File: src/rtl/dlx_mem_pkg.sv
// dlx_mem_pkg: conventions shared by the DLX data-memory load and store paths.
// Contents:
//   SZ_*        access-size encodings carried on ld_size / st_size.
//   ld_state_t  load-return FSM states.
//   LANE_*      byte-lane masks in big-endian numbering. Lane 0 is bits [31:24].
//               The store mask logic uses the same numbering, so the load and
//               store paths cannot disagree on byte order.
//   lane_mask()     lanes touched by an access. Returns 0 for illegal accesses.
//   access_fault()  misaligned or reserved-size access.
package dlx_mem_pkg;

  localparam logic [1:0] SZ_BYTE = 2'b00;
  localparam logic [1:0] SZ_HALF = 2'b01;
  localparam logic [1:0] SZ_WORD = 2'b10;
  localparam logic [1:0] SZ_RSVD = 2'b11;

  typedef enum logic [1:0] {
    ST_IDLE = 2'b00,
    ST_READ = 2'b01,
    ST_RESP = 2'b10
  } ld_state_t;

  localparam logic [3:0] LANE_B0   = 4'b1000;
  localparam logic [3:0] LANE_B1   = 4'b0100;
  localparam logic [3:0] LANE_B2   = 4'b0010;
  localparam logic [3:0] LANE_B3   = 4'b0001;
  localparam logic [3:0] LANE_H0   = 4'b1100;
  localparam logic [3:0] LANE_H1   = 4'b0011;
  localparam logic [3:0] LANE_W    = 4'b1111;
  localparam logic [3:0] LANE_NONE = 4'b0000;

  // Lane set for an access of `size` at byte offset `off`.
  // LANE_NONE marks a misaligned or reserved-size access.
  function automatic logic [3:0] lane_mask(input logic [1:0] size, input logic [1:0] off);
    logic [3:0] m;
    case (size)
      SZ_BYTE: m = LANE_B0 >> off;
      SZ_HALF: m = off[0] ? LANE_NONE : (off[1] ? LANE_H1 : LANE_H0);
      SZ_WORD: m = (off == 2'b00) ? LANE_W : LANE_NONE;
      SZ_RSVD: m = LANE_NONE;
      default: m = LANE_NONE;
    endcase
    return m;
  endfunction

  function automatic logic access_fault(input logic [1:0] size, input logic [1:0] off);
    return (lane_mask(size, off) == LANE_NONE);
  endfunction

endpackage

File: src/rtl/mem_load_align_if.sv
// mem_load_align_if: bundles the core-side load handshake and the memory-side
// read channel of the load-return path.
// Modports:
//   slave   the load-return block. It takes the request and read data, and
//           drives the response and the read strobe.
//   master  the environment, meaning the core plus the data memory.
interface mem_load_align_if #(
  parameter int ADDR = 32,
  parameter int DATA = 32
);
  logic            ld_req;
  logic [ADDR-1:0] ld_addr;
  logic [1:0]      ld_size;
  logic            ld_unsigned;
  logic            ld_busy;
  logic            ld_done;
  logic [DATA-1:0] ld_data;
  logic            ld_err;
  logic [ADDR-3:0] mem_addr;
  logic            mem_read;
  logic            mem_ack;
  logic [DATA-1:0] mem_rdata;

  modport slave (
    input  ld_req, ld_addr, ld_size, ld_unsigned, mem_ack, mem_rdata,
    output ld_busy, ld_done, ld_data, ld_err, mem_addr, mem_read
  );

  modport master (
    output ld_req, ld_addr, ld_size, ld_unsigned, mem_ack, mem_rdata,
    input  ld_busy, ld_done, ld_data, ld_err, mem_addr, mem_read
  );
endinterface

File: src/rtl/mem_load_align_extract.sv
// load_extract: purely combinational. It picks the addressed byte or halfword
// out of a big-endian 32-bit word and zero- or sign-extends it. Word accesses
// pass straight through.
// Ports:
//   rdata    in  32  memory word
//   off      in  2   byte offset (addr[1:0])
//   size     in  2   SZ_BYTE / SZ_HALF / SZ_WORD / SZ_RSVD
//   zero_ext in  1   1 = zero-fill, 0 = sign-extend
//   result   out 32  extended value; 0 for illegal accesses
module load_extract
  import dlx_mem_pkg::*;
(
  input  logic [31:0] rdata,
  input  logic [1:0]  off,
  input  logic [1:0]  size,
  input  logic        zero_ext,
  output logic [31:0] result
);

  logic [7:0]  byte_s;
  logic [15:0] half_s;

  // Lane selection uses the shared big-endian lane masks, then extends the result.
  always_comb begin
    byte_s = 8'h00;
    half_s = 16'h0000;
    result = 32'h0000_0000;
    case (lane_mask(size, off))
      LANE_B0: byte_s = rdata[31:24];
      LANE_B1: byte_s = rdata[23:16];
      LANE_B2: byte_s = rdata[15:8];
      LANE_B3: byte_s = rdata[7:0];
      LANE_H0: half_s = rdata[31:16];
      LANE_H1: half_s = rdata[15:0];
      default: begin
        byte_s = 8'h00;
        half_s = 16'h0000;
      end
    endcase
    case (size)
      SZ_BYTE: result = {{24{~zero_ext & byte_s[7]}}, byte_s};
      SZ_HALF: result = {{16{~zero_ext & half_s[15]}}, half_s};
      SZ_WORD: result = (off == 2'b00) ? rdata : 32'h0000_0000;
      default: result = 32'h0000_0000;
    endcase
  end

endmodule

File: src/rtl/mem_load_align.sv
// mem_load_align: load-return path of the DLX data-memory interface.
// It takes a load request, issues a word read, waits for mem_ack, extracts and
// extends the addressed data, and returns it with a one-cycle ld_done pulse.
// Misaligned, reserved-size and timed-out loads complete with ld_err=1 and
// ld_data=0.
// Ports:
//   clk, rst_n   clock, asynchronous active-low reset
//   bus (slave)  ld_req/ld_addr/ld_size/ld_unsigned    request, in
//                ld_busy/ld_done/ld_data/ld_err        response, out
//                mem_addr/mem_read                     read channel, out
//                mem_ack/mem_rdata                     read channel, in
// Parameters: ADDR (byte address width), DATA (fixed 32), TIMEOUT (0 = none).
module mem_load_align
  import dlx_mem_pkg::*;
#(
  parameter int ADDR    = 32,
  parameter int DATA    = 32,
  parameter int TIMEOUT = 16
) (
  input logic            clk,
  input logic            rst_n,
  mem_load_align_if.slave bus
);

  localparam int  CNT_W = (TIMEOUT > 1) ? $clog2(TIMEOUT) : 1;
  localparam bit  TO_EN = (TIMEOUT != 0);
  // Counter value in the last READ cycle allowed before the timeout fires.
  localparam logic [CNT_W-1:0] TO_LAST = CNT_W'((TIMEOUT > 0) ? (TIMEOUT - 1) : 0);

  ld_state_t       state_r;
  ld_state_t       next_s;
  logic [CNT_W-1:0] cnt_r;
  logic [CNT_W-1:0] cnt_next_s;
  logic [1:0]      off_r;
  logic [1:0]      size_r;
  logic            zext_r;
  logic [ADDR-3:0] mem_addr_r;
  logic            mem_read_r;
  logic            ld_busy_r;
  logic            ld_done_r;
  logic            ld_err_r;
  logic [DATA-1:0] ld_data_r;
  logic            err_s;
  logic [DATA-1:0] data_s;
  logic [31:0]     extract_s;

  load_extract u_extract (
    .rdata    (bus.mem_rdata),
    .off      (off_r),
    .size     (size_r),
    .zero_ext (zext_r),
    .result   (extract_s)
  );

  // Next-state and response selection.
  // On mem_ack the ack beats a timeout firing in the same cycle.
  always_comb begin
    next_s     = state_r;
    cnt_next_s = {CNT_W{1'b0}};
    err_s      = 1'b0;
    data_s     = ld_data_r;
    case (state_r)
      ST_IDLE: begin
        if (bus.ld_req) begin
          if (access_fault(bus.ld_size, bus.ld_addr[1:0])) begin
            next_s = ST_RESP;
            err_s  = 1'b1;
            data_s = {DATA{1'b0}};
          end else begin
            next_s = ST_READ;
          end
        end else begin
          next_s = ST_IDLE;
        end
      end
      ST_READ: begin
        if (bus.mem_ack) begin
          next_s = ST_RESP;
          data_s = extract_s;
        end else if (TO_EN && (cnt_r == TO_LAST)) begin
          next_s = ST_RESP;
          err_s  = 1'b1;
          data_s = {DATA{1'b0}};
        end else begin
          next_s     = ST_READ;
          cnt_next_s = cnt_r + CNT_W'(1);
        end
      end
      ST_RESP: next_s = ST_IDLE;
      default: next_s = ST_IDLE;
    endcase
  end

  // State, the timeout counter and the registered outputs.
  // The outputs are decoded from next_s so that they line up with the state they describe.
  always_ff @(posedge clk or negedge rst_n) begin
    if (!rst_n) begin
      state_r    <= ST_IDLE;
      cnt_r      <= {CNT_W{1'b0}};
      ld_busy_r  <= 1'b0;
      ld_done_r  <= 1'b0;
      ld_err_r   <= 1'b0;
      ld_data_r  <= {DATA{1'b0}};
      mem_read_r <= 1'b0;
    end else begin
      state_r    <= next_s;
      cnt_r      <= cnt_next_s;
      ld_busy_r  <= (next_s != ST_IDLE);
      ld_done_r  <= (next_s == ST_RESP);
      mem_read_r <= (next_s == ST_READ);
      if (next_s == ST_RESP) begin
        ld_data_r <= data_s;
        ld_err_r  <= err_s;
      end else begin
        ld_err_r  <= 1'b0;
      end
    end
  end

  // Request capture. The core does not have to hold its inputs after the request cycle.
  always_ff @(posedge clk or negedge rst_n) begin
    if (!rst_n) begin
      mem_addr_r <= {(ADDR-2){1'b0}};
      off_r      <= 2'b00;
      size_r     <= SZ_BYTE;
      zext_r     <= 1'b0;
    end else if ((state_r == ST_IDLE) && bus.ld_req) begin
      mem_addr_r <= bus.ld_addr[ADDR-1:2];
      off_r      <= bus.ld_addr[1:0];
      size_r     <= bus.ld_size;
      zext_r     <= bus.ld_unsigned;
    end
  end

  assign bus.ld_busy  = ld_busy_r;
  assign bus.ld_done  = ld_done_r;
  assign bus.ld_err   = ld_err_r;
  assign bus.ld_data  = ld_data_r;
  assign bus.mem_addr = mem_addr_r;
  assign bus.mem_read = mem_read_r;

endmodule

File: src/flat_wrapper.sv
// flat-port wrapper written by rule: the top's interface ports become plain ports
module mem_load_align_flat import dlx_mem_pkg::*;
#(
  parameter int ADDR    = 32,
  parameter int DATA    = 32,
  parameter int TIMEOUT = 16
)
  (clk, rst_n, bus_ld_req, bus_ld_addr, bus_ld_size, bus_ld_unsigned, bus_mem_ack, bus_mem_rdata, bus_ld_busy, bus_ld_done, bus_ld_data, bus_ld_err, bus_mem_addr, bus_mem_read);
  mem_load_align_if #(.ADDR(ADDR), .DATA(DATA)) bus_i ();
  input logic clk;
  input logic rst_n;
  input wire logic [$bits(bus_i.ld_req)-1:0] bus_ld_req;
  input wire logic [$bits(bus_i.ld_addr)-1:0] bus_ld_addr;
  input wire logic [$bits(bus_i.ld_size)-1:0] bus_ld_size;
  input wire logic [$bits(bus_i.ld_unsigned)-1:0] bus_ld_unsigned;
  input wire logic [$bits(bus_i.mem_ack)-1:0] bus_mem_ack;
  input wire logic [$bits(bus_i.mem_rdata)-1:0] bus_mem_rdata;
  output wire logic [$bits(bus_i.ld_busy)-1:0] bus_ld_busy;
  output wire logic [$bits(bus_i.ld_done)-1:0] bus_ld_done;
  output wire logic [$bits(bus_i.ld_data)-1:0] bus_ld_data;
  output wire logic [$bits(bus_i.ld_err)-1:0] bus_ld_err;
  output wire logic [$bits(bus_i.mem_addr)-1:0] bus_mem_addr;
  output wire logic [$bits(bus_i.mem_read)-1:0] bus_mem_read;
  assign bus_i.ld_req = bus_ld_req;
  assign bus_i.ld_addr = bus_ld_addr;
  assign bus_i.ld_size = bus_ld_size;
  assign bus_i.ld_unsigned = bus_ld_unsigned;
  assign bus_i.mem_ack = bus_mem_ack;
  assign bus_i.mem_rdata = bus_mem_rdata;
  assign bus_ld_busy = bus_i.ld_busy;
  assign bus_ld_done = bus_i.ld_done;
  assign bus_ld_data = bus_i.ld_data;
  assign bus_ld_err = bus_i.ld_err;
  assign bus_mem_addr = bus_i.mem_addr;
  assign bus_mem_read = bus_i.mem_read;
  mem_load_align #(.ADDR(ADDR), .DATA(DATA), .TIMEOUT(TIMEOUT)) u_core (.clk(clk), .rst_n(rst_n), .bus(bus_i));
endmodule
File: config.mk
export PLATFORM = ihp-sg13g2
export DESIGN_NAME = mem_load_align_flat
export DESIGN_NICKNAME = d
export VERILOG_FILES = /design/src/rtl/dlx_mem_pkg.sv /design/src/rtl/mem_load_align_if.sv /design/src/rtl/mem_load_align_extract.sv /design/src/rtl/mem_load_align.sv /design/src/flat_wrapper.sv
export SDC_FILE = /design/constraint.sdc
export NUM_CORES = 1
export LEC_CHECK = 0
export ABC_AREA = 1
export BUFFER_PORTS_ARGS = -buffer_cell sg13g2_buf_2
export CORE_MARGIN = 20
export CORE_UTILIZATION = 55
export DETAILED_ROUTE_END_ITERATION = 10
export PLACE_DENSITY = 0.84
export SLEW_MARGIN = 10
export SYNTH_ARGS = -nofsm -noshare
export SYNTH_HDL_FRONTEND = slang
export SYNTH_SLANG_ARGS = --single-unit
File: constraint.sdc
create_clock -name clk -period 2.7 [get_ports clk]
set_input_delay 0.81 -clock clk [delete_from_list [all_inputs] [get_ports clk]]
set_output_delay 0.81 -clock clk [all_outputs]
set_load 0.02 [all_outputs]
* Word-level counts from Yosys, hierarchy flattened
Index checks and enable logic that the tools add are counted.
** Word-level totals
- Bits in registers :: 77
- Input bits :: 71
- Output and inout bits :: 66
- Word-level logic and storage cells :: 79
** Cells by class
- $add $sub $neg :: 1
- Eq/ne operators :: 19
- Shift operators :: 2
- Muxes and demuxes :: 33
- Bitwise operators :: 3
- Reduce and logical (&&, ||, !) cells :: 10
** Operators with widths (number)
- 32-bit 2-to-1 mux :: 5
- 32-bit one-hot mux with 3 select lines :: 1
- 32-bit one-hot mux with 2 select lines :: 1
- 4-bit 2-to-1 mux :: 11
- 16-bit one-hot mux with 2 select lines :: 1
- 4-bit one-hot mux with 4 select lines :: 2
- 8-bit one-hot mux with 4 select lines :: 1
- 4-bit equality test, second input constant :: 3
- 2-bit equality test, second input constant :: 5
- 2-bit zero test :: 5
- 2-bit by 1-bit equality test with 1-bit output, second input constant :: 4
- 4-bit by 2-bit equality test with 1-bit output, second input constant :: 2
- 2-bit 2-to-1 mux :: 4
- 4-bit by 2-bit >> shifter with 4-bit output, first input constant :: 2
- 1-bit 2-to-1 mux :: 5
- 5-bit AND reduction :: 1
- 4-bit by 1-bit adder with 4-bit output, second input constant :: 1
- 4-bit by 1-bit equality test with 1-bit output, second input constant :: 1
- 4-bit by 3-bit equality test with 1-bit output, second input constant :: 1
- 4-bit zero test :: 1
- 2-bit one-hot mux with 2 select lines :: 1
- 2-bit nonzero test :: 2
- 3-bit by 2-bit != test with 1-bit output, second input constant :: 1
- 1-bit AND :: 2
- 5 further kinds :: 5

* Depth between registers and ports, before layout
Gate-level depths: netlist (run 1).
- Depth after elaboration :: 11
- Gate-level depth with buffers :: 11
- Mapped depth without buffers :: 10

* Cells and area by module
Synthesis (run 1) repeated with hierarchy kept, for this count alone.
** Second synthesis, totals
- Cell total of the unflattened synthesis :: 372
- Area total of the unflattened synthesis :: 6464.1 um^2
** By module, submodules not included
- mem_load_align :: times used 1, cells each 259, area an instance 5521.2 um^2, seq. area each 3674.2 um^2
- load_extract :: times used 1, cells each 113, area an instance 942.8 um^2, seq. area each 0.0 um^2

* Least setup slack after synthesis (run 1)
OpenSTA, ideal clock, no wires.
- Kind :: input -> register
- Start point :: input port bus_ld_req
- End point :: register u_core.ld_data_r[16] (netlist: u_core.bus.ld_data[16])
- Setup time :: 0.118 ns
- Arrival time :: 1.441 ns
- Data required time :: 2.582 ns
- Slack :: 1.141 ns
- Stages on the path :: 8
- Path buffers :: 2
- Cells stage by stage :: and3_1 -> buf_2 -> nand3_1 -> nand2_2 -> inv_4 -> buf_8 -> nand2_2 -> nand2_2
** On the way
- Cells in the longest elaborated chain, start to end :: 4
- Elaborated cells on any way between the ends :: 5
- Those cells by class :: eq/ne: 2; mux: 2; reduce/logical: 1
** Ends and longest elaborated chain
- from (decl) :: line flat_wrapper.sv:12 : input wire logic [$bits(bus_i.ld_req)-1:0] bus_ld_req;
- 2-bit 2-to-1 mux :: line mem_load_align.sv:64 : if (bus.ld_req) begin
- 2-bit one-hot mux with 2 select lines :: line mem_load_align.sv:62 : case (state_r)
- 2-bit equality test :: line mem_load_align.sv:111 : if (next_s == ST_RESP) begin
- 5-bit AND reduction (no source line) *
- to (signal assigned) :: line mem_load_align.sv:103 : ld_data_r <= {DATA{1'b0}};
- to (signal assigned) :: line mem_load_align.sv:112 : ld_data_r <= data_s;
- to (decl) :: line mem_load_align.sv:42 : logic [DATA-1:0] ld_data_r;
Mark *: on every way between the ends. The rest lies on a longest branch, timed or not.
A chain may end at the register's enable or synchronous reset.

* Worst setup path in the final report (run 1)
- Start point :: input port bus_ld_req
- End point :: register u_core.mem_addr_r[28] (netlist: u_core.bus.mem_addr[28])
** On the way
- Cells in the longest elaborated chain, start to end :: 1
** Ends and longest elaborated chain
- 1-bit logical AND :: line mem_load_align.sv:127 : end else if ((state_r == ST_IDLE) && bus.ld_req) begin
- to (signal assigned) :: line mem_load_align.sv:123 : mem_addr_r <= {(ADDR-2){1'b0}};
- to (signal assigned) :: line mem_load_align.sv:128 : mem_addr_r <= bus.ld_addr[ADDR-1:2];
- to (decl) :: line mem_load_align.sv:37 : logic [ADDR-3:0] mem_addr_r;
Every way passes these cells.

==> summary.txt, run 1 <==
Outcome
  • Status: finished, violations left
  • Failing checks: fanout limit

STA
  • Final period util: 0.5988
  • RSZ-0062 raised after global routing: no
  • Setup ws final: 1.083 ns
  • Clock skew: 0.002615 ns
  • Max Fclk: 0.6186 GHz
  • Worst slew pin tran: around 0.25 ns
  • Slew Limit Fails: 0
  • Final Hold Vio Count: 0
  • Final hold slack: 0.2930 ns
  • Tmin final: about 1.6 ns
  • Setup tns final: 0 ns
  • Max-fanout violation count: 1
  • Slew margin rel.: 0.8987
  • Final setup violation count: 0

Setup path
  • CP dominant cell by count: buf_1
  • Buffer and inverter count on the worst path: 3
  • CP Class: primary input to flip-flop
  • Delay of the slowest critical-path stage: between 0.2 and 0.3 ns
  • CP startpoint kind: primary input
  • Worst Path Max Fanout: 8
  • Critical-path cell list: buf_2 > and3_1 > buf_1 > buf_1 > mux2_1
  • CP delay by family, top: buffers and inverters
  • Critical path arrival: 1.83 ns
  • Worst path slowest cell: buf_1
  • Req. time, crit path: between 2 and 3 ns
  • CP endpoint kind: flip-flop

Clock tree
  • Total CTS buffers: 17
  • Postcts setup bufs: 0
  • Register clock-pin slew on the reported worst setup and hold paths: 0.03 ns
  • CTS sink cnt: 75
  • Hold_buf cts: 0
  • CTS root buffer: buf_4
  • CTS max path bufs: 2
  • CTS tree: built
  • H-tree levels: 4
  • Worst-skew pair later-pin latency: 0.34 ns
  • # resized after CTS: 0

Global route
  • Initial antenna violation count: 0
  • Pin count of the biggest net entering global routing: 17
  • Grt ovf: 0
  • First-pass GRT wire length: between 20000 and 25000 um
  • Vias in the first global route: 3150
  • Tot GR Track Use: 0.09228

Route
  • Via/cell ratio: 5.565
  • Routed WL: 14800 um
  • DR WL/cell: 27.30 um
  • DR vias: 3016
  • Iteration-0 DRC Markers: 165
  • Number of remaining DRC errors: 0
  • Metal4 WL: 399 um
  • ANT nets after route: 0
  • Drt first pass iters: 4
  • DRT Metal2 WL: 6983 um
  • DR WL Metal3: about 7400 um

Placed design
  • Port bufs: 136
  • Placed instance count: 520
  • DP HPWL: 11980 um
  • Final Wtd Congestion: 0.5802
  • Worst slack, placed: roughly 0.76 ns
  • Placement Cell Area: between 7000 and 8000 um^2

Yosys
  • Largest cells by area after synthesis: dfrbpq_1, nand2_1, mux2_1
  • Synth Area per Inst: 17.54 um^2
  • Cell taking the most area after synthesis: dfrbpq_1
  • Register area share after synthesis: 0.5663
  • Cells after synthesis: 370
  • Yosys warning count: 1
  • Synthesized flop and latch total: 75
  • Yosys cell types: 25
  • Post-synth top area share: 0.5663
  • Post-Syn Nets: 441
  • Synthesized cell area: 6488 um^2

Power and ir drop
  • Internal power: 2.662 mW
  • Net Sw Power: 0.8871 mW
  • Total power: 3.550 mW
  • Flop pwr share: 0.551
  • Sw Ratio: 0.2499
  • Maximum VDD drop: ~4100 uV
  • Share of total power in combinational logic: 0.239
  • Cell Pwr Density: 433.1 nW/um^2
  • P_leak: 264.8 nW
  • Clk pwr share: 0.211

Final layout
  • Non-Filler Instances: 542
  • Final Cell Area: 8196 um^2
  • Share of layout cells above drive strength 1: 0.3838
  • Commonest non-fill, non-tap cell in the layout: buf_2
  • Nets: 610
  • Most frequent cells in the layout: buf_2, nand2_1, dfrbpq_1, nand2_2, inv_1
  • Layout area overhead: 26.31%
  • # diodes: 0
  • Final core occ: 0.7170

Die
  • Core box area: roughly 11000 um^2
  • Die area: 22090 um^2
  • Tap cells: 0
  • Effective utilization at floorplan: 0.5676
  • Row cnt: 28
  • Die X: roughly 150 um
  • Num ports: 137
  • Die H: 148.6 um

Run
  • Max-cap viol count: 0

Hold path
  • Worst min path class: flip-flop to flip-flop
[tightest hold or removal path: cells and delay by family, from the launching register on]
family	cells	cell delay, ns
flip-flops	1	0.18
AND/OR/NAND/NOR	2	0.08
[layout make-up]
cell class,instances,area (um^2)
Timing Repair Buffer,165,1446
Multi-Input combinational cell,250,2482
Inverter,30,174.2
Fill cell,514,3235
Clock buffer,17,391.9
Clock inverter,5,27.22
Sequential cell,75,3674
[flip-flops by register name (all words and copies together) (netlist names)]
register,count
u_core.bus.ld_busy,1
u_core.bus.ld_data,32
u_core.bus.ld_done,1
u_core.bus.ld_err,1
u_core.bus.mem_addr,30
u_core.bus.mem_read,1
u_core.cnt_r,4
u_core.off_r,2
u_core.size_r,2
u_core.zext_r,1
[power groups by stage]
stage	Sequential, mW	Clock (mW)	Combinational, mW
2_1_floorplan	2.10	0	0.372
3_3_place_gp	1.96	0	0.831
3_5_place_dp	1.97	0	0.847
4_1_cts	1.95	0.758	0.855
5_1_grt	1.97	0.807	0.920
6_report	1.95	0.748	0.848
[final timing paths]
kind / start / end / slack (ns) / cells after the start
max: bus_ld_req / u_core.bus.mem_addr[28] / 1.08 / 5
min: u_core.bus.ld_data[28] / u_core.bus.ld_data[28] / 0.29 / 2
max reg2reg: u_core.off_r[0] / u_core.bus.ld_data[30] / 1.29 / 11
min reg2reg: u_core.bus.ld_data[28] / u_core.bus.ld_data[28] / 0.29 / 2
max in group asynchronous: rst_n / u_core.bus.mem_addr[18] / 1.54 / 3
min in group asynchronous: rst_n / u_core.bus.ld_data[22] / 0.69 / 1
[cells by family after synthesis]
family / Yosys count / share of synthesized area
mux: 30 / 0.08390
flops: 75 / 0.5663
simple gates: 180 / 0.2388
compound gates: 40 / 0.05977
buf+inv: 45 / 0.05118
[routing by layer]
layer / track usage / part of all wire / vias up
Metal1: - / - / 1599
Metal2: 0.2177 / 0.47 / 1350
Metal3: 0.1582 / 0.50 / 65
Metal4: 0 / 0.027 / 2
Metal5: 0 / 0.0012 / -
[synth_stat cells, drive strengths merged]
library cell    n
a21oi           3
a22oi          14
and2            2
and3            2
buf            15
dfrbpq         75
inv            30
mux2           30
nand2         136
nand2b          2
nand3          15
nand3b          1
nor2           14
nor2b           4
nor3            4
o21ai          23
Note: power is estimated with default switching activity, not from simulation.
==> inputs of run 2 (changes only) <==
--- a/config.mk
+++ b/config.mk
@@ -8,9 +8,9 @@
 export ABC_AREA = 1
 export BUFFER_PORTS_ARGS = -buffer_cell sg13g2_buf_2
 export CORE_MARGIN = 20
-export CORE_UTILIZATION = 55
+export CORE_UTILIZATION = 51
 export DETAILED_ROUTE_END_ITERATION = 10
-export PLACE_DENSITY = 0.84
+export PLACE_DENSITY = 0.78
 export SLEW_MARGIN = 10
 export SYNTH_ARGS = -nofsm -noshare
 export SYNTH_HDL_FRONTEND = slang
==> constraint.sdc (replaced) <==
create_clock -name clk -period 1.7 [get_ports clk]
set_input_delay 0.51 -clock clk [delete_from_list [all_inputs] [get_ports clk]]
set_output_delay 0.51 -clock clk [all_outputs]
set_load 0.02 [all_outputs]
==> summary.txt, run 2 (synthesized netlist as in run 1, its figures left out) <==
Clock tree
  • CTS root buffer: buf_4
  • CTS sink cnt: 75 (unchanged)
  • CTS max path bufs: 2 (unchanged)
  • Postcts setup bufs: 0 (unchanged)
  • H-tree levels: 4 (unchanged)
  • CTS tree: built
  • Worst-skew pair later-pin latency: 0.33 ns (about the same)
  • # resized after CTS: 0 (unchanged)
  • Hold_buf cts: 0 (unchanged)
  • Total CTS buffers: 17 (unchanged)
  • Register clock-pin slew on the reported worst setup and hold paths: 0.03 ns (about the same)

Setup path
  • CP endpoint kind: flip-flop
  • CP startpoint kind: flip-flop
  • FF-to-FF path depth: 10 (-1)
  • Critical path arrival: 1.43 ns (-0.40 ns)
  • Critical path startpoint: u_core.off_r[0]
  • Worst Path Max Fanout: 8 (unchanged)
  • FF-to-FF Start: u_core.off_r[0]
  • R2r endpoint: u_core.bus.ld_data[31]
  • CP Class: flip-flop to flip-flop
  • Reg2Reg Setup Slack: 0.48 ns (-0.81 ns)
  • Req. time, crit path: 1.91 ns (-1.00 ns)

Route
  • DR vias: 2976 (-1.3%)
  • Routed WL: 14590 um (-1.4%)
  • ANT nets after route: 0 (unchanged)
  • Number of remaining DRC errors: 0 (unchanged)
  • Drt first pass iters: 4 (unchanged)
  • Via/cell ratio: 5.441 (-2.2%)
  • Iteration-0 DRC Markers: 135 (-18%)
  • DR WL/cell: 26.66 um (-2.3%)

STA
  • Setup tns final: 0 ns (unchanged)
  • Setup ws final: 0.4756 ns (-0.6077 ns)
  • Worst slew pin tran: 0.3057 ns (+0.05164 ns)
  • Final Hold Vio Count: 0 (unchanged)
  • RSZ-0062 raised after global routing: no
  • Final hold slack: 0.2690 ns (-0.02398 ns)
  • Slew Limit Fails: 0 (unchanged)
  • Max Fclk: 0.8167 GHz
  • Final period util: 0.7202
  • Final setup violation count: 0 (unchanged)
  • Tmin final: 1.224 ns
  • Max-fanout violation count: 1 (unchanged)
  • Clock skew: 0.003917 ns (+0.001302 ns)
  • Slew margin rel.: 0.8781 (-0.02060)

Die
  • Core box area: 12310 um^2 (+7.7%)
  • Num ports: 137 (unchanged)
  • Tap cells: 0 (unchanged)
  • Die H: 152.8 um (+2.8%)
  • Effective utilization at floorplan: 0.5270 (-0.04065)
  • Row cnt: 29 (+3.6%)
  • Die area: 23340 um^2 (+5.7%)
  • Die X: 152.8 um (+2.8%)

Final layout
  • Share of layout cells above drive strength 1: 0.3857 (+0.001977)
  • Register area: 3674 um^2 (unchanged)
  • Multi-input logic area: 2482 um^2 (unchanged)
  • Final Cell Area: 8248 um^2 (+0.64%)
  • Layout area overhead: 27.13%
  • Most frequent cells in the layout: buf_2, nand2_1, dfrbpq_1, nand2_2, inv_1
  • Max reg flops: 32 (unchanged)
  • Fillers: 618 (+20%)
  • # diodes: 0 (unchanged)
  • Final core occ: 0.6699 (-0.04707)
  • Commonest non-fill, non-tap cell in the layout: buf_2
  • Nets: 615 (+0.82%)

Hold path
  • Hold Path Origin: u_core.cnt_r[0]
  • Hold path depth: 1 (-1)
  • WHS Endpoint: u_core.cnt_r[0]
  • Worst min path class: flip-flop to flip-flop

Global route
  • Tot GR Track Use: 0.08621 (-0.006065)
  • First-pass GRT wire length: 22350 um (+2.7%)
  • Grt ovf: 0 (unchanged)
  • Vias in the first global route: 3279 (+4.1%)
  • Pin count of the biggest net entering global routing: 17 (unchanged)
  • Initial antenna violation count: 0 (unchanged)

Placed design
  • Port bufs: 136 (unchanged)
  • Final Wtd Congestion: 0.5870 (+1.2%)
  • Placement Cell Area: 7829 um^2 (+0.68%)
  • DP HPWL: 12010 um (+0.30%)
  • Worst slack, placed: 0.1735 ns (-0.5896 ns)

Power and ir drop
  • Cell Pwr Density: 682.8 nW/um^2 (+58%)
  • Share of total power in combinational logic: 0.239 (about the same)
  • Net Sw Power: 1.395 mW (+57%)
  • P_leak: 307.8 nW (+16%)
  • Maximum VDD drop: 9000 uV (+120%)
  • Internal power: 4.237 mW (+59%)
  • Sw Ratio: 0.2477 (-0.002243)
  • Flop pwr share: 0.553 (+0.002)
  • Clk pwr share: 0.208 (-0.003)

Run
  • Max-cap viol count: 0 (unchanged)

Outcome
  • Failing checks: fanout limit
  • Status: finished, violations left
==> run 2: stage by stage <==
step | power [mW] | instances
after floorplan | 3.918 | 370
after global placement | 4.447 | 525
after detailed placement | 4.483 | 525
after CTS | 5.670 | 547
after global routing | 5.874 | 547
final | 5.632 | 547
==> run 2: worst max path at each step <==
stage                                   endpoint  slack, ns  cells after the start
after detailed placement  u_core.bus.ld_data[29]       0.17                      8
after global routing      u_core.bus.ld_data[31]       0.37                     10
after global placement    u_core.bus.ld_data[18]       0.22                      8
after CTS                 u_core.bus.ld_data[31]       0.48                     10
after floorplan           u_core.bus.ld_data[16]       0.44                      8
final                     u_core.bus.ld_data[31]       0.48                     10
==> run 2: final cells by class <==
class,instances,area share
sequential,75,0.4454
multi-input combinational,250,0.3009
timing repair buffer,170,0.1817
clock buffer,17,0.04751
inverter,30,0.02112
clock inverter,5,0.003300
==> run 2: metal layers <==
metal | GRT usage | wire (um) | share of wire
Metal2 | 0.1984 | 7201 | 0.49
Metal4 | 0.0005848 | 168 | 0.012
Metal5 | 0 | 0 | 0
Metal3 | 0.1510 | 7215 | 0.49
==> run 2: power by group through the flow <==
stage / registers, mW / clock network, mW / logic [mW]
6_report: 3.11 / 1.17 / 1.35
5_1_grt: 3.14 / 1.26 / 1.47
4_1_cts: 3.12 / 1.19 / 1.36
3_5_place_dp: 3.13 / 0 / 1.35
3_3_place_gp: 3.11 / 0 / 1.33
2_1_floorplan: 3.33 / 0 / 0.590
==> run 2: critical path: stages (launching register included) <==
cell	delay, ns
dfrbpq_1	0.25
nor2_2	0.10
nand3_1	0.05
nand2_1	0.05
nor2_1	0.08
nand3_1	0.11
nand2_2	0.07
buf_1	0.22
nand2_2	0.09
nand2_2	0.04
nand2_1	0.06
==> inputs of run 3 (changes only) <==
--- a/config.mk
+++ b/config.mk
@@ -5,12 +5,12 @@
 export SDC_FILE = /design/constraint.sdc
 export NUM_CORES = 1
 export LEC_CHECK = 0
-export ABC_AREA = 1
+export ABC_AREA = 0
 export BUFFER_PORTS_ARGS = -buffer_cell sg13g2_buf_2
 export CORE_MARGIN = 20
-export CORE_UTILIZATION = 51
+export CORE_UTILIZATION = 46
 export DETAILED_ROUTE_END_ITERATION = 10
-export PLACE_DENSITY = 0.78
+export PLACE_DENSITY = 0.74
 export SLEW_MARGIN = 10
 export SYNTH_ARGS = -nofsm -noshare
 export SYNTH_HDL_FRONTEND = slang
==> constraint.sdc (replaced) <==
create_clock -name clk -period 1.1 [get_ports clk]
set_input_delay 0.33 -clock clk [delete_from_list [all_inputs] [get_ports clk]]
set_output_delay 0.33 -clock clk [all_outputs]
set_load 0.02 [all_outputs]
==> summary.txt, run 3 <==
Setup path
  • Critical path arrival: 1.34 ns (-0.09 ns)
  • Critical-path cell list: nand3b_1 > buf_2 > or4_1 > a21oi_2 > buf_8 > a221oi_1 > inv_1
  • WP depth: 7 (-3)
  • Worst path slowest cell: dfrbpq_2
  • R2r endpoint: u_core.bus.ld_data[8]
  • Buffer and inverter count on the worst path: 3 (+2)
  • Worst Path Max Fanout: 8 (unchanged)
  • FF-to-FF Start: u_core.bus.mem_read
  • Req. time, crit path: 1.32 ns (-0.59 ns)
  • Reg2Reg Setup Slack: -0.03 ns (-0.50 ns)
  • FF-to-FF path depth: 7 (-3)
  • CP startpoint kind: flip-flop
  • Delay of the slowest critical-path stage: 0.21 ns (-0.04 ns)
  • CP endpoint kind: flip-flop
  • CP delay by family, top: simple AND/OR/NAND/NOR gates
  • CP Class: flip-flop to flip-flop

STA
  • Slew margin rel.: 0.9090 (+0.03096)
  • RSZ-0062 raised after global routing: yes
  • Max Fclk: 0.8883 GHz (+8.8%)
  • Final hold slack: 0.1793 ns (-0.08974 ns)
  • Worst slew pin tran: 0.2281 ns (-0.07762 ns)
  • Slew Limit Fails: 0 (unchanged)
  • Setup ws final: -0.02571 ns (-0.5013 ns)
  • Final period util: 1.023 (+0.3032)
  • Final Hold Vio Count: 0 (unchanged)
  • Max-fanout violation count: 1 (unchanged)
  • Clock skew: 0.003575 ns (-0.0003419 ns)
  • Setup tns final: -0.2674 ns (-0.2674 ns)
  • Final setup violation count: 17 (+17)
  • Tmin final: 1.126 ns (-0.09866 ns)

Final layout
  • Most frequent cells in the layout: buf_2, dfrbpq_1, buf_1, mux2_1, buf_8
  • # diodes: 0 (unchanged)
  • Commonest non-fill, non-tap cell in the layout: buf_2
  • Max reg flops: 32 (unchanged)
  • Share of layout cells above drive strength 1: 0.3970 (+0.01126)
  • Nets: 592 (-3.7%)
  • Non-Filler Instances: 534 (-2.4%)
  • Final core occ: 0.6644 (-0.005555)
  • Layout area overhead: 37.78%
  • Final Cell Area: 8860 um^2 (+7.4%)

Die
  • Core box area: 13340 um^2 (+8.3%)
  • Die H: 158.2 um (+3.6%)
  • Effective utilization at floorplan: 0.4822 (-0.04479)
  • Row cnt: 30 (+3.4%)
  • Tap cells: 0 (unchanged)
  • Die area: 25040 um^2 (+7.2%)
  • Num ports: 137 (unchanged)
  • Die X: 158.2 um (+3.6%)

Power and ir drop
  • P_leak: 354.8 nW (+15%)
  • Maximum VDD drop: 14390 uV (+60%)
  • Cell Pwr Density: 1042 nW/um^2 (+53%)
  • Total power: 9.230 mW (+64%)

Clock tree
  • CTS tree: built
  • Total CTS buffers: 17 (unchanged)
  • Hold_buf cts: 0 (unchanged)
  • CTS root buffer: buf_4
  • CTS max path bufs: 2 (unchanged)
  • Worst-skew pair later-pin latency: 0.34 ns (about the same)
  • H-tree levels: 4 (unchanged)
  • CTS sink cnt: 75 (unchanged)
  • Register clock-pin slew on the reported worst setup and hold paths: 0.03 ns (about the same)

Yosys
  • Cell taking the most area after synthesis: dfrbpq_1
  • Synth Area per Inst: 21.08 um^2 (+20%)
  • Post-synth top area share: 0.5715 (+0.005131)
  • Synthesized cell area: 6430 um^2 (-0.89%)
  • Register area share after synthesis: 0.5715 (+0.005131)
  • Simple-Gate Fraction of Synth Area: 0.09792 (-0.1409)
  • Yosys cell types: 31 (+24%)
  • Synthesized flop and latch total: 75 (unchanged)
  • Largest cells by area after synthesis: dfrbpq_1, mux2_1, a221oi_1
  • Dominant synthesized flop cell: dfrbpq_1
  • Largest family of logic cells by synthesized area: multiplexers
  • Post-synthesis xor/xnor area fraction: 0.009030 (+0.009030)
  • Yosys warning count: 1 (unchanged)
  • Multiplexer share of the synthesized area: 0.1270 (+0.04309)
  • Top-count cell post-synth: dfrbpq_1
  • Synth cell count leaders: dfrbpq_1, mux2_1, inv_1
  • Cells after synthesis: 305 (-18%)
  • Post-Syn Nets: 376 (-15%)
  • Complex-gate fraction of the synthesized area: 0.1136 (+0.05385)

Global route
  • Tot GR Track Use: 0.08412 (-0.002094)
  • Pin count of the biggest net entering global routing: 17 (unchanged)
  • Grt ovf: 0 (unchanged)
  • Initial antenna violation count: 0 (unchanged)
  • Vias in the first global route: 3319 (+1.2%)
  • First-pass GRT wire length: 22920 um (+2.6%)

Placed design
  • Final Wtd Congestion: 0.5690 (-3.1%)
  • Placed instance count: 491 (-6.5%)
  • DP HPWL: 12530 um (+4.3%)
  • Placement Cell Area: 8116 um^2 (+3.7%)
  • Port bufs: 136 (unchanged)
  • Worst slack, placed: -0.1525 ns (-0.3259 ns)

Hold path
  • Hold Path Origin: bus_mem_rdata[3]
  • Worst min path class: primary input to flip-flop
  • WHS Endpoint: u_core.bus.ld_data[3]
  • Hold path depth: 3 (+2)

Route
  • ANT nets after route: 0 (unchanged)
  • DR vias: 3165 (+6.4%)
  • Number of remaining DRC errors: 0 (unchanged)
  • Routed WL: 15660 um (+7.4%)
  • Via/cell ratio: 5.927 (+8.9%)
  • Iteration-0 DRC Markers: 157 (+16%)
  • Drt first pass iters: 4 (unchanged)
  • DR WL/cell: 29.33 um (+10%)

Outcome
  • Failing checks: fanout limit, setup timing
  • Status: finished, violations left

Run
  • Max-cap viol count: 0 (unchanged)
[run 3: layout make-up]
class | count | area, um^2
Fill cell | 622 | 4476
Timing Repair Buffer | 218 | 2234
Multi-Input combinational cell | 179 | 2259
Inverter | 30 | 188.7
Clock inverter | 5 | 27.22
Sequential cell | 75 | 3687
Clock buffer | 27 | 464.5
[run 3: worst max path at each step]
stage,from,end
after detailed placement,bus_mem_ack,u_core.bus.ld_data[14]
final,u_core.bus.mem_read,u_core.bus.ld_data[8]
after floorplan,bus_mem_ack,u_core.bus.ld_data[17]
after CTS,u_core.bus.mem_read,bus_mem_read
after global placement,bus_ld_addr[0],u_core.bus.ld_data[2]
after global routing,u_core.bus.mem_read,u_core.bus.ld_data[12]
[run 3: routing by layer]
metal   GRT usage  wire length, um  up-vias
Metal1          -                -     1605
Metal2     0.2080             8193     1458
Metal3     0.1305             6733      100
Metal4   0.007607              725        2
Metal5          0               11        -
[run 3: logic make-up (layout without fill, tap and decap cells)]
| family | after synthesis | in the layout |
|---|---|---|
| xor gates and xnor gates | 4 | 4 |
| muxes | 45 | 45 |
| and+or+nand+nor | 70 | 70 |
| buffers and inverters | 51 | 280 |
| DFF | 75 | 75 |
| AOI/OAI and AO/OA | 60 | 60 |
[run 3: power by group]
group	internal (mW)	switching [mW]
sequential	4.57	0.262
clock	1.21	0.758
combinational	1.24	1.18
[run 3: worst min-delay path, stage by stage]
cell and delay, ns:
buf_2 0.06, nand2_1 0.03, nand3_1 0.06
[run 3: timing repair]
action / in CTS / in global routing
pin swaps: 1 / 14
endpoints found under the setup margin: 24 / 64
gates resized for setup: 1 / 24
hold endpoints to repair: 0 / 0
setup buffers: 2 / 9
